Note: the PDK is modified. The flow below ran on ASAP7 with modified .lib files, in which the cells' delays, pin capacitances and power were randomly rescaled. The results are therefore not those of the original ASAP7. The other PDK files (.lef, .gds, wire RC) are unchanged.

### src/rtl/lsu_pkg.sv
// Shared definitions for the load/store unit: size codes, FSM states and
// the combinational lane extract/merge helpers (fixed at 4 byte lanes).
package lsu_pkg;

  localparam int unsigned LSU_DATA_W = 32;

  localparam logic [1:0] SZ_BYTE = 2'b00;
  localparam logic [1:0] SZ_HALF = 2'b01;
  localparam logic [1:0] SZ_WORD = 2'b10;

  typedef enum logic [2:0] {
    ST_IDLE,
    ST_READ,
    ST_MERGE,
    ST_WRITE,
    ST_DONE
  } lsu_state_e;

  // Pick the addressed byte/half out of a memory word and extend it.
  function automatic logic [LSU_DATA_W-1:0] lane_extract(
    input logic [LSU_DATA_W-1:0] word,
    input logic [1:0]            addr_lo,
    input logic [1:0]            size,
    input logic                  is_unsigned
  );
    logic [7:0]            b;
    logic [15:0]           h;
    logic [LSU_DATA_W-1:0] res;
    b = word[{addr_lo, 3'b000} +: 8];
    h = addr_lo[1] ? word[31:16] : word[15:0];
    case (size)
      SZ_BYTE: res = is_unsigned ? {24'h0, b} : {{24{b[7]}}, b};
      SZ_HALF: res = is_unsigned ? {16'h0, h} : {{16{h[15]}}, h};
      default: res = word;
    endcase
    return res;
  endfunction

  // Replace only the addressed byte/half of a memory word with store data.
  function automatic logic [LSU_DATA_W-1:0] lane_merge(
    input logic [LSU_DATA_W-1:0] word,
    input logic [LSU_DATA_W-1:0] wdata,
    input logic [1:0]            addr_lo,
    input logic [1:0]            size
  );
    logic [LSU_DATA_W-1:0] res;
    res = word;
    case (size)
      SZ_BYTE: res[{addr_lo, 3'b000} +: 8] = wdata[7:0];
      SZ_HALF: begin
        if (addr_lo[1]) res[31:16] = wdata[15:0];
        else            res[15:0]  = wdata[15:0];
      end
      default: res = wdata;
    endcase
    return res;
  endfunction

endpackage

### src/rtl/load_store_unit.sv
// Load/store unit: initiator side of a word-access, little-endian data memory.
// Loads read one word and extract/extend the lane; sub-word stores do a
// read-modify-write; misaligned or illegal-size requests finish with err.
// Ports:
//   clk, rst_n                 clock, async active-low reset
//   req_valid/req_ready        request handshake (ready only in IDLE)
//   req_we/size/unsigned/addr/wdata  request payload
//   done, err, rdata           completion pulse, error flag, load result
//   mem_address/read/write/write_data, mem_read_data  data memory side
module load_store_unit
  import lsu_pkg::*;
#(
  parameter int unsigned ADDR_W = 5,
  parameter int unsigned DATA_W = 32  // lane logic assumes exactly 32
) (
  input  logic              clk,
  input  logic              rst_n,
  input  logic              req_valid,
  output logic              req_ready,
  input  logic              req_we,
  input  logic [1:0]        req_size,
  input  logic              req_unsigned,
  input  logic [ADDR_W-1:0] req_addr,
  input  logic [DATA_W-1:0] req_wdata,
  output logic              done,
  output logic              err,
  output logic [DATA_W-1:0] rdata,
  output logic [ADDR_W-1:0] mem_address,
  output logic              mem_read,
  output logic              mem_write,
  output logic [DATA_W-1:0] mem_write_data,
  input  logic [DATA_W-1:0] mem_read_data
);

  lsu_state_e r_state, w_state_nxt;

  logic              r_we;
  logic [1:0]        r_size;
  logic              r_unsigned;
  logic [ADDR_W-1:0] r_addr;
  logic [DATA_W-1:0] r_wdata;

  logic              w_accept;
  logic              w_misalign;
  logic [ADDR_W-1:0] w_addr_src;
  logic [ADDR_W-1:0] w_mem_address_nxt;
  logic [DATA_W-1:0] w_mem_wdata_nxt;
  logic              w_rdata_load;

  assign w_accept   = req_valid && req_ready;
  assign w_misalign = (req_size == 2'b11) ||
                      ((req_size == SZ_HALF) && req_addr[0]) ||
                      ((req_size == SZ_WORD) && (req_addr[1:0] != 2'b00));
  // On the accept edge the captured address is not yet registered.
  assign w_addr_src = w_accept ? req_addr : r_addr;

  // State register
  always_ff @(posedge clk or negedge rst_n) begin
    if (!rst_n) r_state <= ST_IDLE;
    else        r_state <= w_state_nxt;
  end

  // Next state and next values of the registered outputs
  always_comb begin
    w_state_nxt       = r_state;
    w_mem_address_nxt = '0;
    w_mem_wdata_nxt   = mem_write_data;
    w_rdata_load      = 1'b0;
    case (r_state)
      ST_IDLE: begin
        if (w_accept) begin
          if (w_misalign)                        w_state_nxt = ST_DONE;
          else if (req_we && req_size == SZ_WORD) w_state_nxt = ST_WRITE;
          else                                   w_state_nxt = ST_READ;
        end
      end
      ST_READ:  w_state_nxt = ST_MERGE;
      ST_MERGE: begin
        w_state_nxt  = r_we ? ST_WRITE : ST_DONE;
        w_rdata_load = !r_we;
      end
      ST_WRITE: w_state_nxt = ST_DONE;
      ST_DONE:  w_state_nxt = ST_IDLE;
      default:  w_state_nxt = ST_IDLE;
    endcase
    if (w_state_nxt == ST_READ || w_state_nxt == ST_WRITE)
      w_mem_address_nxt = {w_addr_src[ADDR_W-1:2], 2'b00};
    // Word stores write straight from the request; sub-word stores merge.
    if (w_state_nxt == ST_WRITE)
      w_mem_wdata_nxt = w_accept ? req_wdata
                      : lane_merge(mem_read_data, r_wdata, r_addr[1:0], r_size);
  end

  // Request capture
  always_ff @(posedge clk or negedge rst_n) begin
    if (!rst_n) begin
      r_we       <= 1'b0;
      r_size     <= 2'b00;
      r_unsigned <= 1'b0;
      r_addr     <= '0;
      r_wdata    <= '0;
    end else if (w_accept) begin
      r_we       <= req_we;
      r_size     <= req_size;
      r_unsigned <= req_unsigned;
      r_addr     <= req_addr;
      r_wdata    <= req_wdata;
    end
  end

  // Registered outputs
  always_ff @(posedge clk or negedge rst_n) begin
    if (!rst_n) begin
      req_ready      <= 1'b1;
      done           <= 1'b0;
      err            <= 1'b0;
      rdata          <= '0;
      mem_address    <= '0;
      mem_read       <= 1'b0;
      mem_write      <= 1'b0;
      mem_write_data <= '0;
    end else begin
      req_ready      <= (w_state_nxt == ST_IDLE);
      done           <= (w_state_nxt == ST_DONE);
      err            <= w_accept && w_misalign;
      mem_address    <= w_mem_address_nxt;
      mem_read       <= (w_state_nxt == ST_READ);
      mem_write      <= (w_state_nxt == ST_WRITE);
      mem_write_data <= w_mem_wdata_nxt;
      if (w_rdata_load)
        rdata <= lane_extract(mem_read_data, r_addr[1:0], r_size, r_unsigned);
    end
  end

endmodule

### config.mk
export PLATFORM = asap7
export DESIGN_NAME = load_store_unit
export DESIGN_NICKNAME = d
export VERILOG_FILES = /design/src/rtl/lsu_pkg.sv /design/src/rtl/load_store_unit.sv
export SDC_FILE = /design/constraint.sdc
export NUM_CORES = 1
export LEC_CHECK = 0
export ABC_AREA = 0
export BC_NLDM_LIB_FILES = /design/modified/asap7sc7p5t_AO_RVT_FF_nldm_211120.lib /design/modified/asap7sc7p5t_INVBUF_RVT_FF_nldm_220122.lib /design/modified/asap7sc7p5t_OA_RVT_FF_nldm_211120.lib /design/modified/asap7sc7p5t_SIMPLE_RVT_FF_nldm_211120.lib /design/modified/asap7sc7p5t_SEQ_RVT_FF_nldm_220123.lib
export BUFFER_PORTS_ARGS = -buffer_cell BUFx4_ASAP7_75t_R
export CAP_MARGIN = 20
export CELL_PAD_IN_SITES_DETAIL_PLACEMENT = 1
export CELL_PAD_IN_SITES_GLOBAL_PLACEMENT = 2
export CORE_MARGIN = 1.2
export CORE_UTILIZATION = 38
export CORNER = BC
export CTS_BUF_LIST = BUFx16f_ASAP7_75t_R
export DETAILED_ROUTE_END_ITERATION = 16
export PLACE_DENSITY = 0.92
export SYNTH_ARGS = -nofsm -noshare
export SYNTH_HDL_FRONTEND = slang
export SYNTH_SLANG_ARGS = --single-unit
### constraint.sdc
# times in ps, capacitances in fF
create_clock -name clk -period 390 [get_ports clk]
set_input_delay 78 -clock clk [delete_from_list [all_inputs] [get_ports clk]]
set_output_delay 78 -clock clk [all_outputs]
set_load 2 [all_outputs]
### asap7_excerpts/config.mk
# Excerpt of asap7/config.mk
# The design's config.mk overrides what is set with ?=.
export DONT_USE_CELLS          = *x1p*_ASAP7* *xp*_ASAP7*
export DONT_USE_CELLS          += SDF* ICG*
export PLACE_DENSITY ?= 0.60
export MIN_ROUTING_LAYER       ?= M2
export MIN_CLK_ROUTING_LAYER   ?= M4
export MAX_ROUTING_LAYER       ?= M7
### asap7_excerpts/tech.lef
# Excerpt of asap7/lef/asap7_tech_1x_201209.lef
LAYER M1
  TYPE ROUTING ;
  DIRECTION VERTICAL ;
  PITCH 0.036 ;
  WIDTH 0.018 ;
END M1
LAYER M2
  TYPE ROUTING ;
  DIRECTION HORIZONTAL ;
  WIDTH 0.018 ;
  PITCH 0.045 0.036 ;
END M2
LAYER M3
  TYPE ROUTING ;
  DIRECTION VERTICAL ;
  PITCH 0.036 ;
  WIDTH 0.018 ;
END M3
LAYER M4
  TYPE ROUTING ;
  DIRECTION HORIZONTAL ;
  PITCH 0.048 ;
  WIDTH 0.024 ;
END M4
LAYER M5
  TYPE ROUTING ;
  DIRECTION VERTICAL ;
  PITCH 0.048 ;
  WIDTH 0.024 ;
END M5
LAYER M6
  TYPE ROUTING ;
  DIRECTION HORIZONTAL ;
  PITCH 0.064 ;
  WIDTH 0.032 ;
END M6
LAYER M7
  TYPE ROUTING ;
  DIRECTION VERTICAL ;
  PITCH 0.064 ;
  WIDTH 0.032 ;
  TYPE ROUTING ;
  DIRECTION VERTICAL ;
END M7
# Excerpt of asap7/lef/asap7sc7p5t_28_R_1x_220121a.lef
SITE asap7sc7p5t
  CLASS CORE ;
  SIZE 0.054 BY 0.270 ;
END asap7sc7p5t
### asap7_excerpts/setRC.tcl
# Excerpt of asap7/setRC.tcl
# Resistance in kohm and capacitance in fF, per um of wire. Final timing uses extracted values instead.
set_layer_rc -layer M2 -resistance 4.62311E-02 -capacitance 1.84542E-01
set_layer_rc -layer M3 -resistance 3.63251E-02 -capacitance 1.53955E-01
set_layer_rc -layer M4 -resistance 2.03083E-02 -capacitance 1.89434E-01
set_layer_rc -layer M5 -resistance 1.93005E-02 -capacitance 1.71593E-01
set_layer_rc -layer M6 -resistance 1.18619E-02 -capacitance 1.76146E-01
set_layer_rc -layer M7 -resistance 1.25311E-02 -capacitance 1.47030E-01
set_wire_rc -signal -resistance 3.23151E-02 -capacitance 1.73323E-01
set_wire_rc -clock -resistance 5.13971E-02 -capacitance 1.44549E-01
### asap7_excerpts/modified/cells.lib
/* modified .lib: these are not the original PDK's values */
/* Excerpt of the modified library that the flow read. It holds, for a selection of cell families,
   the type with the most total area after synthesis of the first run. Some cells of the worst setup
   path after layout of the first run are included. Delay tables are given for some arcs of that
   path, cut to the rows and columns near its slews and loads. The other tables are samples, cut to
   their first index points. All files have the units and conditions of the first. Everything else
   is left out. */
/* /design/modified/asap7sc7p5t_AO_RVT_FF_nldm_211120.lib (modified) */
library (asap7sc7p5t_AO_RVT_FF_nldm_211120) {
  delay_model : table_lookup;
  capacitive_load_unit (1,ff);
  leakage_power_unit : "1pW";
  time_unit : "1ps";
  voltage_unit : "1V";
  nom_voltage : 0.77;
  lu_table_template (delay_template_7x7_x1) {
    variable_1 : input_net_transition;
    variable_2 : total_output_net_capacitance;
  }
  power_lut_template (power_template_7x7_x1) {
    variable_1 : input_transition_time;
    variable_2 : total_output_net_capacitance;
  }
  cell (AO21x1_ASAP7_75t_R) {
    area : 0.08748;
    leakage_power () {
      value : 62.3315;
    }
    pin (Y) {
      direction : output;
      function : "(A1 * A2) + (B)";
      timing () {
        related_pin : "A2";
        timing_sense : positive_unate;
        timing_type : combinational;
        cell_fall (delay_template_7x7_x1) {
          index_1 ("40, 80");
          index_2 ("2.88, 5.76, 11.52");
          values ( \
            "49.3377, 62.1181, 86.5182", \
            "59.4228, 72.2454, 96.7526" \
          );
        }
      }
      internal_power () {
        related_pin : "B";
        when : "(!A1 * !A2)";
        rise_power (power_template_7x7_x1) {
          index_1 ("5, 10, 20");
          index_2 ("0.72, 1.44, 2.88");
          values ( \
            "0.129546, 0.13564, 0.140925", \
            "0.123325, 0.12834, 0.133811", \
            "0.119683, 0.124229, 0.130006" \
          );
        }
      }
    }
    pin (A1) {
      direction : input;
      capacitance : 0.79361;
    }
    pin (A2) {
      direction : input;
      capacitance : 0.811741;
    }
    pin (B) {
      direction : input;
      capacitance : 0.812113;
    }
  }
}
/* /design/modified/asap7sc7p5t_INVBUF_RVT_FF_nldm_220122.lib (modified) */
library (asap7sc7p5t_INVBUF_RVT_FF_nldm_211120) {
  lu_table_template (delay_template_7x7_x1) {
    variable_1 : input_net_transition;
    variable_2 : total_output_net_capacitance;
  }
  power_lut_template (power_template_7x7_x1) {
    variable_1 : input_transition_time;
    variable_2 : total_output_net_capacitance;
  }
  cell (BUFx2_ASAP7_75t_R) {
    area : 0.0729;
    leakage_power () {
      value : 68.7131;
    }
    pin (Y) {
      direction : output;
      function : "A";
      timing () {
        related_pin : "A";
        timing_sense : positive_unate;
        timing_type : combinational;
        cell_rise (delay_template_7x7_x1) {
          index_1 ("5, 10");
          index_2 ("1.44, 2.88");
          values ( \
            "16.0413, 18.9322", \
            "17.9688, 20.8524" \
          );
        }
      }
    }
    pin (A) {
      direction : input;
      capacitance : 0.594353;
    }
  }
  cell (INVx1_ASAP7_75t_R) {
    area : 0.04374;
    leakage_power () {
      value : 33.9208;
    }
    pin (Y) {
      direction : output;
      function : "!A";
      timing () {
        related_pin : "A";
        timing_sense : negative_unate;
        timing_type : combinational;
        cell_rise (delay_template_7x7_x1) {
          index_1 ("40, 80");
          index_2 ("5.76, 11.52");
          values ( \
            "39.4851, 59.1861", \
            "53.1523, 77.0046" \
          );
        }
      }
      internal_power () {
        related_pin : "A";
        rise_power (power_template_7x7_x1) {
          index_1 ("5, 10, 20");
          index_2 ("0.72, 1.44, 2.88");
          values ( \
            "0.099913, 0.102901, 0.105353", \
            "0.096199, 0.0979974, 0.0998176", \
            "0.0974963, 0.098199, 0.0987853" \
          );
        }
      }
    }
    pin (A) {
      direction : input;
      capacitance : 0.786273;
    }
  }
}
/* /design/modified/asap7sc7p5t_OA_RVT_FF_nldm_211120.lib (modified) */
library (asap7sc7p5t_OA_RVT_FF_nldm_211120) {
  lu_table_template (delay_template_7x7_x1) {
    variable_1 : input_net_transition;
    variable_2 : total_output_net_capacitance;
  }
  cell (OA31x2_ASAP7_75t_R) {
    area : 0.2187;
    leakage_power () {
      value : 76.7682;
    }
    pin (Y) {
      direction : output;
      function : "(A1 * B1) + (A2 * B1) + (A3 * B1)";
      timing () {
        related_pin : "A1";
        timing_sense : positive_unate;
        timing_type : combinational;
        cell_rise (delay_template_7x7_x1) {
          index_1 ("5, 10");
          index_2 ("1.44, 2.88, 5.76");
          values ( \
            "22.9457, 25.9877, 31.0781", \
            "24.3893, 27.4422, 32.524" \
          );
        }
      }
    }
    pin (A1) {
      direction : input;
      capacitance : 0.976859;
    }
    pin (A2) {
      direction : input;
      capacitance : 0.981166;
    }
    pin (A3) {
      direction : input;
      capacitance : 1.15869;
    }
    pin (B1) {
      direction : input;
      capacitance : 0.556164;
    }
  }
}
/* /design/modified/asap7sc7p5t_SIMPLE_RVT_FF_nldm_211120.lib (modified) */
library (asap7sc7p5t_SIMPLE_RVT_FF_nldm_250407) {
  lu_table_template (delay_template_7x7) {
    variable_1 : input_net_transition;
    variable_2 : total_output_net_capacitance;
  }
  cell (AND2x2_ASAP7_75t_R) {
    area : 0.08748;
    cell_leakage_power : 76.7672;
    leakage_power () {
      value : 76.7672;
    }
    pin (Y) {
      direction : output;
      function : "(A * B)";
      timing () {
        related_pin : "A";
        timing_sense : positive_unate;
        timing_type : combinational;
        cell_rise (delay_template_7x7) {
          index_1 ("5, 10");
          index_2 ("1.44, 2.88, 5.76");
          values ( \
            "23.3091, 27.3003, 34.1852", \
            "24.8649, 28.8523, 35.7281" \
          );
        }
      }
    }
    pin (A) {
      direction : input;
      capacitance : 0.644701;
    }
    pin (B) {
      direction : input;
      capacitance : 0.657793;
    }
  }
  cell (NAND2x1_ASAP7_75t_R) {
    area : 0.08748;
    cell_leakage_power : 59.1485;
    leakage_power () {
      value : 59.1485;
    }
    pin (Y) {
      direction : output;
      function : "(!A) + (!B)";
      timing () {
        related_pin : "B";
        timing_sense : negative_unate;
        timing_type : combinational;
        cell_fall (delay_template_7x7) {
          index_1 ("40, 80");
          index_2 ("5.76, 11.52");
          values ( \
            "28.9202, 43.0877", \
            "36.7518, 55.2068" \
          );
        }
      }
    }
    pin (A) {
      direction : input;
      capacitance : 1.61847;
    }
    pin (B) {
      direction : input;
      capacitance : 1.62082;
    }
  }
  cell (NOR2x1_ASAP7_75t_R) {
    area : 0.08748;
    cell_leakage_power : 45.4142;
    leakage_power () {
      value : 45.4142;
    }
    pin (Y) {
      direction : output;
      function : "(!A * !B)";
      timing () {
        related_pin : "A";
        timing_sense : negative_unate;
        timing_type : combinational;
        cell_rise (delay_template_7x7) {
          index_1 ("5, 10, 20");
          index_2 ("0.72, 1.44, 2.88");
          values ( \
            "11.6695, 14.9185, 21.2731", \
            "13.7656, 17.1183, 23.5047", \
            "16.4661, 20.4634, 27.5597" \
          );
        }
      }
    }
    pin (A) {
      direction : input;
      capacitance : 1.15481;
    }
    pin (B) {
      direction : input;
      capacitance : 1.17044;
    }
  }
  cell (OR3x1_ASAP7_75t_R) {
    area : 0.08748;
    cell_leakage_power : 76.447;
    leakage_power () {
      value : 76.447;
    }
    pin (Y) {
      direction : output;
      function : "(A) + (B) + (C)";
      timing () {
        related_pin : "A";
        timing_sense : positive_unate;
        timing_type : combinational;
        cell_rise (delay_template_7x7) {
          index_1 ("5, 10");
          index_2 ("0.72, 1.44");
          values ( \
            "12.8813, 15.5653", \
            "14.6959, 17.3833" \
          );
        }
      }
    }
    pin (A) {
      direction : input;
      capacitance : 0.758286;
    }
    pin (B) {
      direction : input;
      capacitance : 0.711297;
    }
    pin (C) {
      direction : input;
      capacitance : 0.749671;
    }
  }
  cell (TIEHIx1_ASAP7_75t_R) {
    area : 0.04374;
    cell_leakage_power : 1.00322;
    leakage_power () {
      value : 1.00322;
    }
    pin (H) {
      direction : output;
      function : "1";
    }
  }
}
/* /design/modified/asap7sc7p5t_SEQ_RVT_FF_nldm_220123.lib (modified) */
library (asap7sc7p5t_SEQ_RVT_FF_nldm_220123) {
  lu_table_template (delay_template_7x7) {
    variable_1 : input_net_transition;
    variable_2 : total_output_net_capacitance;
  }
  power_lut_template (passive_power_template_7x1) {
    variable_1 : input_transition_time;
  }
  cell (DFFASRHQNx1_ASAP7_75t_R) {
    area : 0.37908;
    leakage_power () {
      value : 127.75;
    }
    pin (QN) {
      direction : output;
      function : "IQN";
      timing () {
        related_pin : "CLK";
        timing_sense : non_unate;
        timing_type : rising_edge;
        cell_fall (delay_template_7x7) {
          index_1 ("5, 10, 20");
          index_2 ("1.44, 2.88");
          values ( \
            "76.4329, 88.37", \
            "79.3382, 91.2766", \
            "84.6227, 96.5773" \
          );
        }
      }
    }
    pin (CLK) {
      direction : input;
      capacitance : 0.674224;
      internal_power () {
        when : "(!D * !RESETN * !SETN * !QN)";
        rise_power (passive_power_template_7x1) {
          index_1 ("5, 10");
          values ( \
            "0.244185, 0.240652" \
          );
        }
      }
    }
    pin (D) {
      direction : input;
      capacitance : 0.835395;
    }
    pin (RESETN) {
      direction : input;
      capacitance : 1.0759;
    }
    pin (SETN) {
      direction : input;
      capacitance : 1.56038;
    }
    ff (IQN,IQNN) {
      clear : "!SETN";
      clocked_on : "CLK";
      next_state : "!D";
      preset : "!RESETN";
    }
  }
}
Results with the modified .lib:
Use of the excerpt's cells after synthesis of the first run:

Instances and area
* DFFASRHQNx1: number 115, total area 43.594 um2
* AO21x1: number 66, total area 5.774 um2
* INVx1: number 130, total area 5.686 um2
* OA31x2: number 20, total area 4.374 um2
* NAND2x1: number 38, total area 3.324 um2
* BUFx2: number 43, total area 3.135 um2
* AND2x2: number 29, total area 2.537 um2
* OR3x1: number 23, total area 2.012 um2
* NOR2x1: number 10, total area 0.875 um2
* TIEHIx1: number 1, total area 0.044 um2
* types not in the excerpt (26): number 263, total area 32.499 um2
* total: number 738, total area 103.853 um2

Cell delays on the worst setup path of the routed design of the first run:

With extracted wires. A load is pins plus wire; the timer also models wire resistance, so a delay can differ from the table's value at that load.

* path type: reg-to-reg
* clock arrival at the launching flip-flop: 58.3 ps

Arc by arc
* DFFASRHQNx1: timing arc CLK to QN, edges rise to fall, input wire delay 0.0 ps, input transition 11.9 ps, fanout 2, load 2.49 fF, arc delay 89.0 ps, arrival at the output 147.3 ps
* INVx1: timing arc A to Y, edges fall to rise, input wire delay 0.2 ps, input transition 47.6 ps, fanout 7, load 7.19 fF, arc delay 46.6 ps, arrival at the output 194.1 ps
* NAND2x1: timing arc B to Y, edges rise to fall, input wire delay 1.5 ps, input transition 68.1 ps, fanout 8, load 7.79 fF, arc delay 39.7 ps, arrival at the output 235.2 ps
* AO21x1: timing arc A2 to Y, edges fall to fall, input wire delay 0.5 ps, input transition 59.4 ps, fanout 8, load 8.78 fF, arc delay 77.5 ps, arrival at the output 313.3 ps
* AO221x1: timing arc B1 to Y, edges fall to fall, input wire delay 3.1 ps, input transition 91.1 ps, fanout 1, load 1.87 fF, arc delay 70.4 ps, arrival at the output 386.8 ps
* AOI21x1: timing arc A2 to Y, edges fall to rise, input wire delay 0.2 ps, input transition 29.1 ps, fanout 1, load 1.10 fF, arc delay 23.5 ps, arrival at the output 410.5 ps

* arrival: 410.6 ps
* data required time: 419.4 ps
* setup slack: 8.7 ps

Results with the modified .lib:
==> results of run 1 <==
repair_timing:
action / 4_1_cts / 5_1_grt
endpoints found under the hold margin: 0 / 0
setup endpoints to repair: 7 / 19
gates resized for setup: 1 / 0
setup buffers: 0 / 1
synthesized netlist by cell type (4+ instances only):
master,n
OA21x2,39
INVx1,130
AO221x1,24
OR2x2,9
AND4x1,9
AO222x2,15
NOR2x1,10
OR3x1,23
AO22x1,8
AO32x1,15
BUFx3,12
OA211x2,8
AND3x1,20
BUFx2,43
NAND2x1,38
AO21x1,66
OAI21x1,12
AOI22x1,16
BUFx6f,4
DFFASRHQNx1,115
AO31x2,12
OA31x2,20
AOI21x1,39
AND2x2,29
OAI22x1,4
cells by family (layout without fill, tap and decap cells):
group	count (synthesis)	count (layout)	share of synthesized area, %
other	2	117	0.0842
AND/OR/NAND/NOR	147	147	12.9
flip-flops	115	115	42.0
buffers and inverters	194	352	10.5
AO/OA/AOI/OAI	280	280	34.6
cell type report:
class / instances / area, µm²
Fill cell: 1759 / 133
Multi-Input combinational cell: 427 / 49.3
Sequential cell: 115 / 43.6
Timing Repair Buffer: 187 / 19.1
Clock buffer: 20 / 6.42
Inverter: 133 / 5.88
Tie cell: 117 / 5.12
Tap cell: 120 / 3.50
Clock inverter: 12 / 1.02
worst reg2reg max path, delay by kind of cell, from the launching register on:
| kind | cells | stage delay [ps] |
|---|---|---|
| AOI/OAI and AO/OA | 3 | 175 |
| DFF | 1 | 89 |
| and+or+nand+nor | 1 | 41 |
| buffers and inverters | 1 | 47 |
flip-flops by register name (all words and copies together) (netlist names), 2 cells and up:
register and count:
rdata 32, mem_address 3, r_state 2, mem_write_data 32
r_wdata 32, r_addr 5, r_size 2
through the flow:
| step | setup TNS (ps) | hold slack (ps) | setup slack, ps | cell area (µm²) |
|---|---|---|---|---|
| 6_report | 0 | 9.71 | 8.72 | 134 |
| 5_1_grt | 0 | 7.09 | 2.14 | 134 |
| 4_1_cts | 0 | 8.71 | 7.25 | 134 |
| 3_5_place_dp | -76.3 | 76.1 | -12.0 | 126 |
| 3_3_place_gp | -32.3 | 77.3 | -5.07 | 126 |
| 2_1_floorplan | 0 | 29.3 | 36.2 | 109 |
cells in the final DEF (no fill, tap or decap), types with 3 or more instances in the layout:
cell	netlist	layout
BUFx4	0	147
INVx1	130	130
DFFASRHQNx1	115	115
TIEHIx1	1	115
AO21x1	66	66
OA21x2	39	39
AOI21x1	39	39
NAND2x1	38	38
AND2x2	29	29
BUFx3	12	29
AO221x1	24	24
OR3x1	23	22
AND3x1	20	20
OA31x2	20	20
BUFx16f	0	20
AOI22x1	16	16
AO32x1	15	15
AO222x2	15	15
OAI21x1	12	12
AO31x2	12	12
BUFx6f	4	11
NOR2x1	10	10
OR2x2	9	9
AND4x1	9	9
OA211x2	8	8
AO22x1	8	7
INVx5	0	6
INVx3	0	5
INVx2	3	4
OAI22x1	4	4
OR4x1	3	3
path summary, 6_finish.rpt:
check                                endpoint  slack, ps  cells after the start
max                         mem_write_data[5]          9                      5
min                        mem_write_data[14]         10                      1
max reg2reg                 mem_write_data[5]          9                      5
min reg2reg                         r_addr[3]         79                      2
max in group asynchronous      mem_address[4]        278                      2
min in group clk                    r_addr[3]         34                      2
per-layer routing:
metal	wire [µm]	GRT usage [%]	part of all wire, %
M2	1110	22.8	37
M3	1470	20.0	49
M4	289	2.40	9.7
M5	122	3.09	4.1
M6	0	0	0
M7	0	0	0
where the power goes:
group          total, mW  leakage, nW  internal (mW)  switching (mW)
Clock              0.672         5.93          0.381           0.290
Sequential         0.733         9.19          0.563           0.170
Combinational       2.00         37.7          0.868            1.13
Total               3.41         52.8           1.81            1.59
==> impl_metrics.py, run 1 <==
metrics = {
    "outcome": {
        "status": "completed",
    },
    "routing": {
        "routed_wl_um": 2990,
        "wl_per_cell_um": 2.65,
        "via_per_inst": 7.49,
        "route.detailed.drc": 0,
        "first_pass_iters": 4,
        "ant_nets": 0,
        "initialDrtViolationCount": 285,
        "vias": 8476,
    },
    "critical_path": {
        "critPathSlowestCell": "DFFASRHQNx1",
        "worstReg2RegStart": "r_addr[0]",
        "crit_fanout": 8,
        "cp_top_family": "compound AO/OA/AOI/OAI gates",
        "cp.arrival_ps": 411,
        "critical_path_class": "reg2reg",
        "crit_path_start": "r_addr[0]",
        "start_kind": "register",
        "timing.critical_path.buf_inv": 1,
        "cp-end-kind": "register",
        "crit_path_cell_trace": "INVx1 -> NAND2x1 -> AO21x1 -> AO221x1 -> AOI21x1",
        "slowest_delay_ps": 89,
        "required_ps": 419,
    },
    "layout": {
        "drive_gt1_share_pct": 35.8,
        "fin_nets": 1074,
        "area_growth_pct": 29.0,
        "final_cells": 1131,
        "final_core_util_pct": 50.2,
        "antenna_cells": 0,
    },
    "synthesis": {
        "yosysWarnings": 1,
        "yosysSeqAreaShare_pct": 42.0,
        "synth_top_area_cell": "DFFASRHQNx1",
        "synth-seq-cells": 115,
        "yosys-top-cells-area": "DFFASRHQNx1 42%, AO21x1 5.6%, INVx1 5.5%",
        "synth.distinct_cells": 36,
        "avgSynthCellArea_um2": 0.141,
        "synth_area_um2": 104,
        "yosys.area.top_type_share_pct": 42.0,
        "synthCells": 738,
        "ys.flop_type": "DFFASRHQNx1",
        "async_flop_share_pct": 100,
    },
    "clock_tree": {
        "clock_latency_ps": 60,
        "cts_sinks": 115,
        "tritoncts": "built",
        "numCtsBuffers": 17,
        "hold_buffers": 0,
        "cts_max_path_buffers": 2,
        "htreeDepth": 4,
        "cts.reportedPaths.clkPinSlew_ps": 13,
        "cts-root-buf": "BUFx16f",
    },
    "die": {
        "initial_core_util_pct": 38.9,
        "die-area_um2": 358,
        "die_width_um": 18.9,
        "dieHeight_um": 18.9,
        "core_area_um2": 267,
        "ios": 150,
        "rows": 60,
    },
    "placement": {
        "gp_congestion": 0.561,
        "dp.cells": 1098,
        "dp_hpwl_um": 2280,
        "io_buffers": 147,
    },
    "global_routing": {
        "grt_pass1_vias": 7760,
        "grt_pass1_wl_um": 4460,
        "grt_max_degree": 40,
        "grtUsageTotal_pct": 9.88,
        "grt_overflow": 0,
    },
    "worst_hold_path": {
        "hold_class": "in2async",
    },
    "power": {
        "powerDensity_nw_per_um2": 25400,
        "peakVddDrop_mv": 8.60,
        "power.leakage_nw": 52.8,
        "finalPower_mw": 3.41,
    },
    "job": {
        "drv_cap": 0,
    },
    "sta": {
        "max-slew-margin-rel_pct": 61.8,
        "min_period_over_period_pct": 97.8,
        "worst_pin_slew_ps": 122,
        "setup_viol": 0,
        "fin_skew_ps": 5.70,
        "fmax_ghz": 2.62,
        "finalMaxSlewViolations": 0,
        "hold_viol_final": 0,
        "fin_crit_ps": 381,
        "grt_setup_unrepaired": "no",
    },
}
Power figures use the tool's default switching activity.
==> run 2, diff against run 1 <==
--- a/config.mk
+++ b/config.mk
@@ -11,11 +11,12 @@
 export CAP_MARGIN = 20
 export CELL_PAD_IN_SITES_DETAIL_PLACEMENT = 1
 export CELL_PAD_IN_SITES_GLOBAL_PLACEMENT = 2
-export CORE_MARGIN = 1.2
+export CORE_MARGIN = 1.5
 export CORE_UTILIZATION = 38
 export CORNER = BC
 export CTS_BUF_LIST = BUFx16f_ASAP7_75t_R
 export DETAILED_ROUTE_END_ITERATION = 16
+export GPL_TIMING_DRIVEN = 0
 export PLACE_DENSITY = 0.92
 export SYNTH_ARGS = -nofsm -noshare
 export SYNTH_HDL_FRONTEND = slang
Results with the modified .lib:
==> impl_metrics.py, run 2 (same netlist as run 1, synthesis figures left out) <==
metrics = {
    "outcome": {
        "status": "completed",
    },
    "clock_tree": {
        "cts_sinks": 115,
        "clock_latency_ps": 64,
        "cts_max_path_buffers": 2,
        "numCtsBuffers": 17,
        "htreeDepth": 4,
        "cts.reportedPaths.clkPinSlew_ps": 13,
        "tritoncts": "built",
        "cts-root-buf": "BUFx16f",
    },
    "layout": {
        "antenna_cells": 0,
        "layout_common_cells": "147 x BUFx4, 133 x INVx1, 115 x DFFASRHQNx1, 115 x TIEHIx1, 65 x AO21x1",
        "area_growth_pct": 30.4,
        "final_core_util_pct": 50.7,
        "seqCellArea_um2": 43.6,
        "fill_cells": 1830,
        "final_common_cell": "BUFx4",
        "fin_nets": 1098,
        "drive_gt1_share_pct": 36.9,
        "multi_input_area_um2": 49.3,
        "final_area_um2": 135,
        "reg_top3": "mem_write_data: 32 flops, r_wdata: 32 flops, rdata: 32 flops",
    },
    "critical_path": {
        "crit_path_start": "r_addr[1]",
        "critical_path_class": "reg2reg",
        "cp_top_family": "compound AO/OA/AOI/OAI gates",
        "cp.arrival_ps": 416,
        "reg2reg_depth": 7,
        "critPathSlowestCell": "DFFASRHQNx1",
        "timing.critical_path.buf_inv": 2,
        "cp-end-kind": "register",
        "crit_path_cell_trace": "BUFx3 -> AND2x4 -> AO21x2 -> AO22x2 -> AOI21x1 -> BUFx6f -> AOI22x1",
        "critPathCapture": "rdata[26]",
        "slowest_delay_ps": 88,
        "start_kind": "register",
        "required_ps": 430,
        "worstReg2RegStart": "r_addr[1]",
        "cp.depth": 7,
        "r2r_end": "rdata[26]",
        "r2r_slack_ps": 14,
        "crit_fanout": 10,
    },
    "sta": {
        "min_period_over_period_pct": 96.4,
        "finalMaxSlewViolations": 0,
        "grt_setup_unrepaired": "no",
        "fin_skew_ps": 11.0,
        "setup_ws_ps": 14.2,
        "max-slew-margin-rel_pct": 56.8,
        "worst_hold_slack_ps": 6.84,
        "fmax_ghz": 2.66,
        "hold_viol_final": 0,
        "setup_viol": 0,
        "fin_crit_ps": 376,
        "worst_pin_slew_ps": 138,
    },
    "worst_hold_path": {
        "hold_class": "in2async",
    },
    "job": {
        "drv_cap": 0,
    },
    "die": {
        "die-area_um2": 381,
        "ios": 150,
        "dieHeight_um": 19.5,
        "core_area_um2": 267,
        "die_width_um": 19.5,
        "rows": 60,
        "initial_core_util_pct": 38.9,
    },
    "routing": {
        "first_pass_iters": 4,
        "ant_nets": 0,
        "initialDrtViolationCount": 234,
        "via_per_inst": 7.49,
        "route.detailed.drc": 0,
        "vias": 8646,
        "routed_wl_um": 3130,
        "wl_per_cell_um": 2.71,
    },
    "power": {
        "powerDensity_nw_per_um2": 25200,
        "finalPower_mw": 3.41,
        "power.leakage_nw": 53.3,
        "peakVddDrop_mv": 8.11,
    },
    "placement": {
        "place_ws_ps": -14.4,
        "dp_hpwl_um": 2470,
        "placed_area_um2": 128,
        "io_buffers": 147,
        "gp_congestion": 0.607,
    },
    "global_routing": {
        "grt_max_degree": 42,
        "grt_overflow": 0,
        "grt_pass1_wl_um": 4570,
        "grt_pass1_vias": 7741,
        "grtUsageTotal_pct": 9.63,
    },
}
-- run 2: cell types whose count changed in the layout (fill, tap and decap cells not counted), sizes merged --
cell,before,now
BUF,207,231
-- run 2: per-stage QoR --
stage,setup TNS [ps],instances
floorplan,0,853
CTS,0,1154
finish,0,1155
detailed placement,-82.5,1122
global placement,-79.1,1120
global route,0,1155
-- run 2: area by class of cell --
type	instances	area share, %
Clock buffer	20	4.74
Tap cell	120	2.58
Inverter	133	4.34
Multi-Input combinational cell	427	36.4
Timing Repair Buffer	150	11.6
Clock inverter	12	0.603
Buffer	61	3.69
Sequential cell	115	32.2
Tie cell	117	3.78
-- run 2: timing repair --
item                       in CTS  in global routing
cloned                          0                  0
hold buffers                    0                  0
gates resized for setup         1                  1
setup buffers                   0                  1
setup endpoints to repair       8                 14
-- run 2: worst register-to-register path: cells and delay by family, from the launching register on --
family / cells / stage delay, ps
compound gates: 4 / 171
buf+inv: 2 / 72
flops: 1 / 88
simple gates: 1 / 22
-- run 2: metal layers --
metal | wire length [µm] | up-vias | GRT usage, % | share of wire [%]
M7 | 0 | - | 0 | 0
M6 | 0 | 0 | 0 | 0
M5 | 162 | 2 | 3.61 | 5.2
M4 | 338 | 122 | 2.94 | 11
M3 | 1480 | 633 | 18.8 | 47
M2 | 1150 | 4868 | 21.9 | 37
M1 | - | 3021 | - | -
-- run 2: worst min path at each step --
stage               from            endpoint  slack, ps
2_1_floorplan      rst_n           req_ready         29
6_report           rst_n  mem_write_data[13]          7
5_1_grt            rst_n  mem_write_data[13]         10
3_5_place_dp   r_addr[3]           r_addr[3]         79
3_3_place_gp   r_addr[3]           r_addr[3]         78
4_1_cts            rst_n  mem_write_data[13]         11
-- run 2: power breakdown --
group / leakage, nW / switching [mW] / internal, mW
combinational: 38.4 / 1.15 / 0.875
sequential: 9.19 / 0.168 / 0.563
clock: 5.70 / 0.277 / 0.380
total: 53.3 / 1.60 / 1.82
==> run 3, diff against run 2 <==
--- a/config.mk
+++ b/config.mk
@@ -11,7 +11,6 @@
 export CAP_MARGIN = 20
 export CELL_PAD_IN_SITES_DETAIL_PLACEMENT = 1
 export CELL_PAD_IN_SITES_GLOBAL_PLACEMENT = 2
-export CORE_MARGIN = 1.5
 export CORE_UTILIZATION = 38
 export CORNER = BC
 export CTS_BUF_LIST = BUFx16f_ASAP7_75t_R
==> constraint.sdc (replaced) <==
# times in ps, capacitances in fF
create_clock -name clk -period 350 [get_ports clk]
set_input_delay 70 -clock clk [delete_from_list [all_inputs] [get_ports clk]]
set_output_delay 70 -clock clk [all_outputs]
set_load 2 [all_outputs]
Results with the modified .lib:
==> impl_metrics.py, run 3 (same netlist as run 1, synthesis figures left out) <==
metrics = {
    "routing": {
        "routed_wl_um": 3030,
        "first_pass_iters": 4,
        "wl_per_cell_um": 2.60,
        "route.detailed.drc": 0,
        "ant_nets": 0,
        "vias": 8593,
        "via_per_inst": 7.40,
        "initialDrtViolationCount": 250,
    },
    "power": {
        "peakVddDrop_mv": 9.63,
        "power.leakage_nw": 54.7,
        "powerDensity_nw_per_um2": 28000,
    },
    "clock_tree": {
        "cts-root-buf": "BUFx16f",
        "cts.reportedPaths.clkPinSlew_ps": 14,
        "tritoncts": "built",
        "cts_sinks": 115,
        "numCtsBuffers": 17,
        "htreeDepth": 4,
        "clock_latency_ps": 60,
        "cts_max_path_buffers": 2,
    },
    "sta": {
        "worst_hold_slack_ps": -0.200,
        "setup_viol": 0,
        "grt_setup_unrepaired": "no",
        "max-slew-margin-rel_pct": 63.4,
        "finalMaxSlewViolations": 0,
        "setup_ws_ps": 5.22,
        "min_period_over_period_pct": 98.5,
        "fmax_ghz": 2.90,
        "worst_pin_slew_ps": 117,
        "fin_skew_ps": 5.83,
        "hold_viol_final": 1,
        "fin_crit_ps": 345,
    },
    "layout": {
        "reg_top3": "mem_write_data: 32 flops, r_wdata: 32 flops, rdata: 32 flops",
        "drive_gt1_share_pct": 38.3,
        "final_core_util_pct": 51.3,
        "antenna_cells": 0,
        "final_cells": 1162,
        "layout_common_cells": "147 x BUFx4, 130 x INVx1, 115 x DFFASRHQNx1, 115 x TIEHIx1, 62 x AO21x1",
        "area_growth_pct": 31.9,
        "fin_nets": 1105,
        "final_common_cell": "BUFx4",
    },
    "job": {
        "drv_cap": 0,
    },
    "critical_path": {
        "reg2reg_depth": 6,
        "required_ps": 381,
        "crit_fanout": 10,
        "start_kind": "register",
        "critical_path_class": "reg2reg",
        "cp.arrival_ps": 376,
        "cp-end-kind": "register",
    },
    "placement": {
        "gp_congestion": 0.596,
        "dp_hpwl_um": 2360,
        "place_ws_ps": -33.4,
        "dp.cells": 1122,
        "io_buffers": 147,
    },
    "outcome": {
        "status": "finished with violations",
        "failed_checks": "negative hold slack",
    },
    "global_routing": {
        "grt.busiest_layer": "M2",
        "grtUsageTotal_pct": 10.6,
        "grt_use_m2_pct": 24.5,
        "grtUsagem3_pct": 21.4,
        "grt_overflow": 0,
        "grtUsagem4_pct": 2.85,
        "grt_max_degree": 47,
        "grt_pass1_vias": 7892,
        "grt_pass1_wl_um": 4520,
    },
    "die": {
        "ios": 150,
        "core_area_um2": 267,
        "die_width_um": 18.5,
        "die-area_um2": 343,
        "rows": 60,
        "dieHeight_um": 18.5,
        "initial_core_util_pct": 38.9,
    },
    "worst_hold_path": {
        "hold_class": "in2async",
    },
}
==> run 3: cell count changes in the layout (fill, tap and decap cells not counted), sizes merged <==
cell	previous run	this run
CKINVDC	0	1
BUF	231	237
==> run 3: final timing paths <==
kind	from	end	slack (ps)
worst max-delay path	r_size[0]	mem_write_data[6]	5
worst min-delay path	rst_n	mem_write_data[13]	-0.2
worst max register to register	r_size[0]	mem_write_data[6]	5
worst min register to register	r_addr[3]	r_addr[3]	79
max in group asynchronous	rst_n	req_ready	211
min in group clk	req_addr[3]	r_addr[3]	26
==> run 3: layout make-up <==
type	count	area [µm²]
plain buffers	61	5.35
clock buffers	19	6.09
clock inverters	13	1.31
fillers	1804	130
inverters	133	5.89
multi-input cells	427	49.7
flip-flops and latches	115	43.6
well taps	120	3.50
tie cells	117	5.12
repair buffers	157	16.4
==> run 3: what timing repair did <==
item / CTS / global route
pin swaps: 0 / 5
setup endpoints to repair: 73 / 63
hold buffers: 0 / 0
setup buffers: 7 / 1
gates resized for setup: 12 / 17
==> run 3: stage by stage <==
stage	cell area (µm²)	power [mW]	setup TNS [ps]
finish	137	3.84	0
global route	137	3.96	0
CTS	136	3.82	0
detailed placement	128	3.06	-991
global placement	127	3.04	-920
floorplan	109	2.54	-25.9
==> run 3: critical path: stages, from the launching register on <==
cell and delay, ps:
DFFASRHQNx1 75, BUFx3 29, BUFx3 34, NAND2x2 20, AO21x2 63, AO221x1 64
AOI21x1 26
==> run 3: power breakdown <==
group | leakage, nW | switching, mW | internal, mW
Clock | 5.74 | 0.324 | 0.406
Combinational | 39.8 | 1.30 | 1.00
Sequential | 9.19 | 0.175 | 0.627
Total | 54.7 | 1.80 | 2.04
==> run 3: metal layers <==
layer  share of wire [%]  wire, µm
M7                     0         0
M6                     0         0
M5                   4.0       122
M4                    11       333
M3                    49      1480
M2                    36      1090
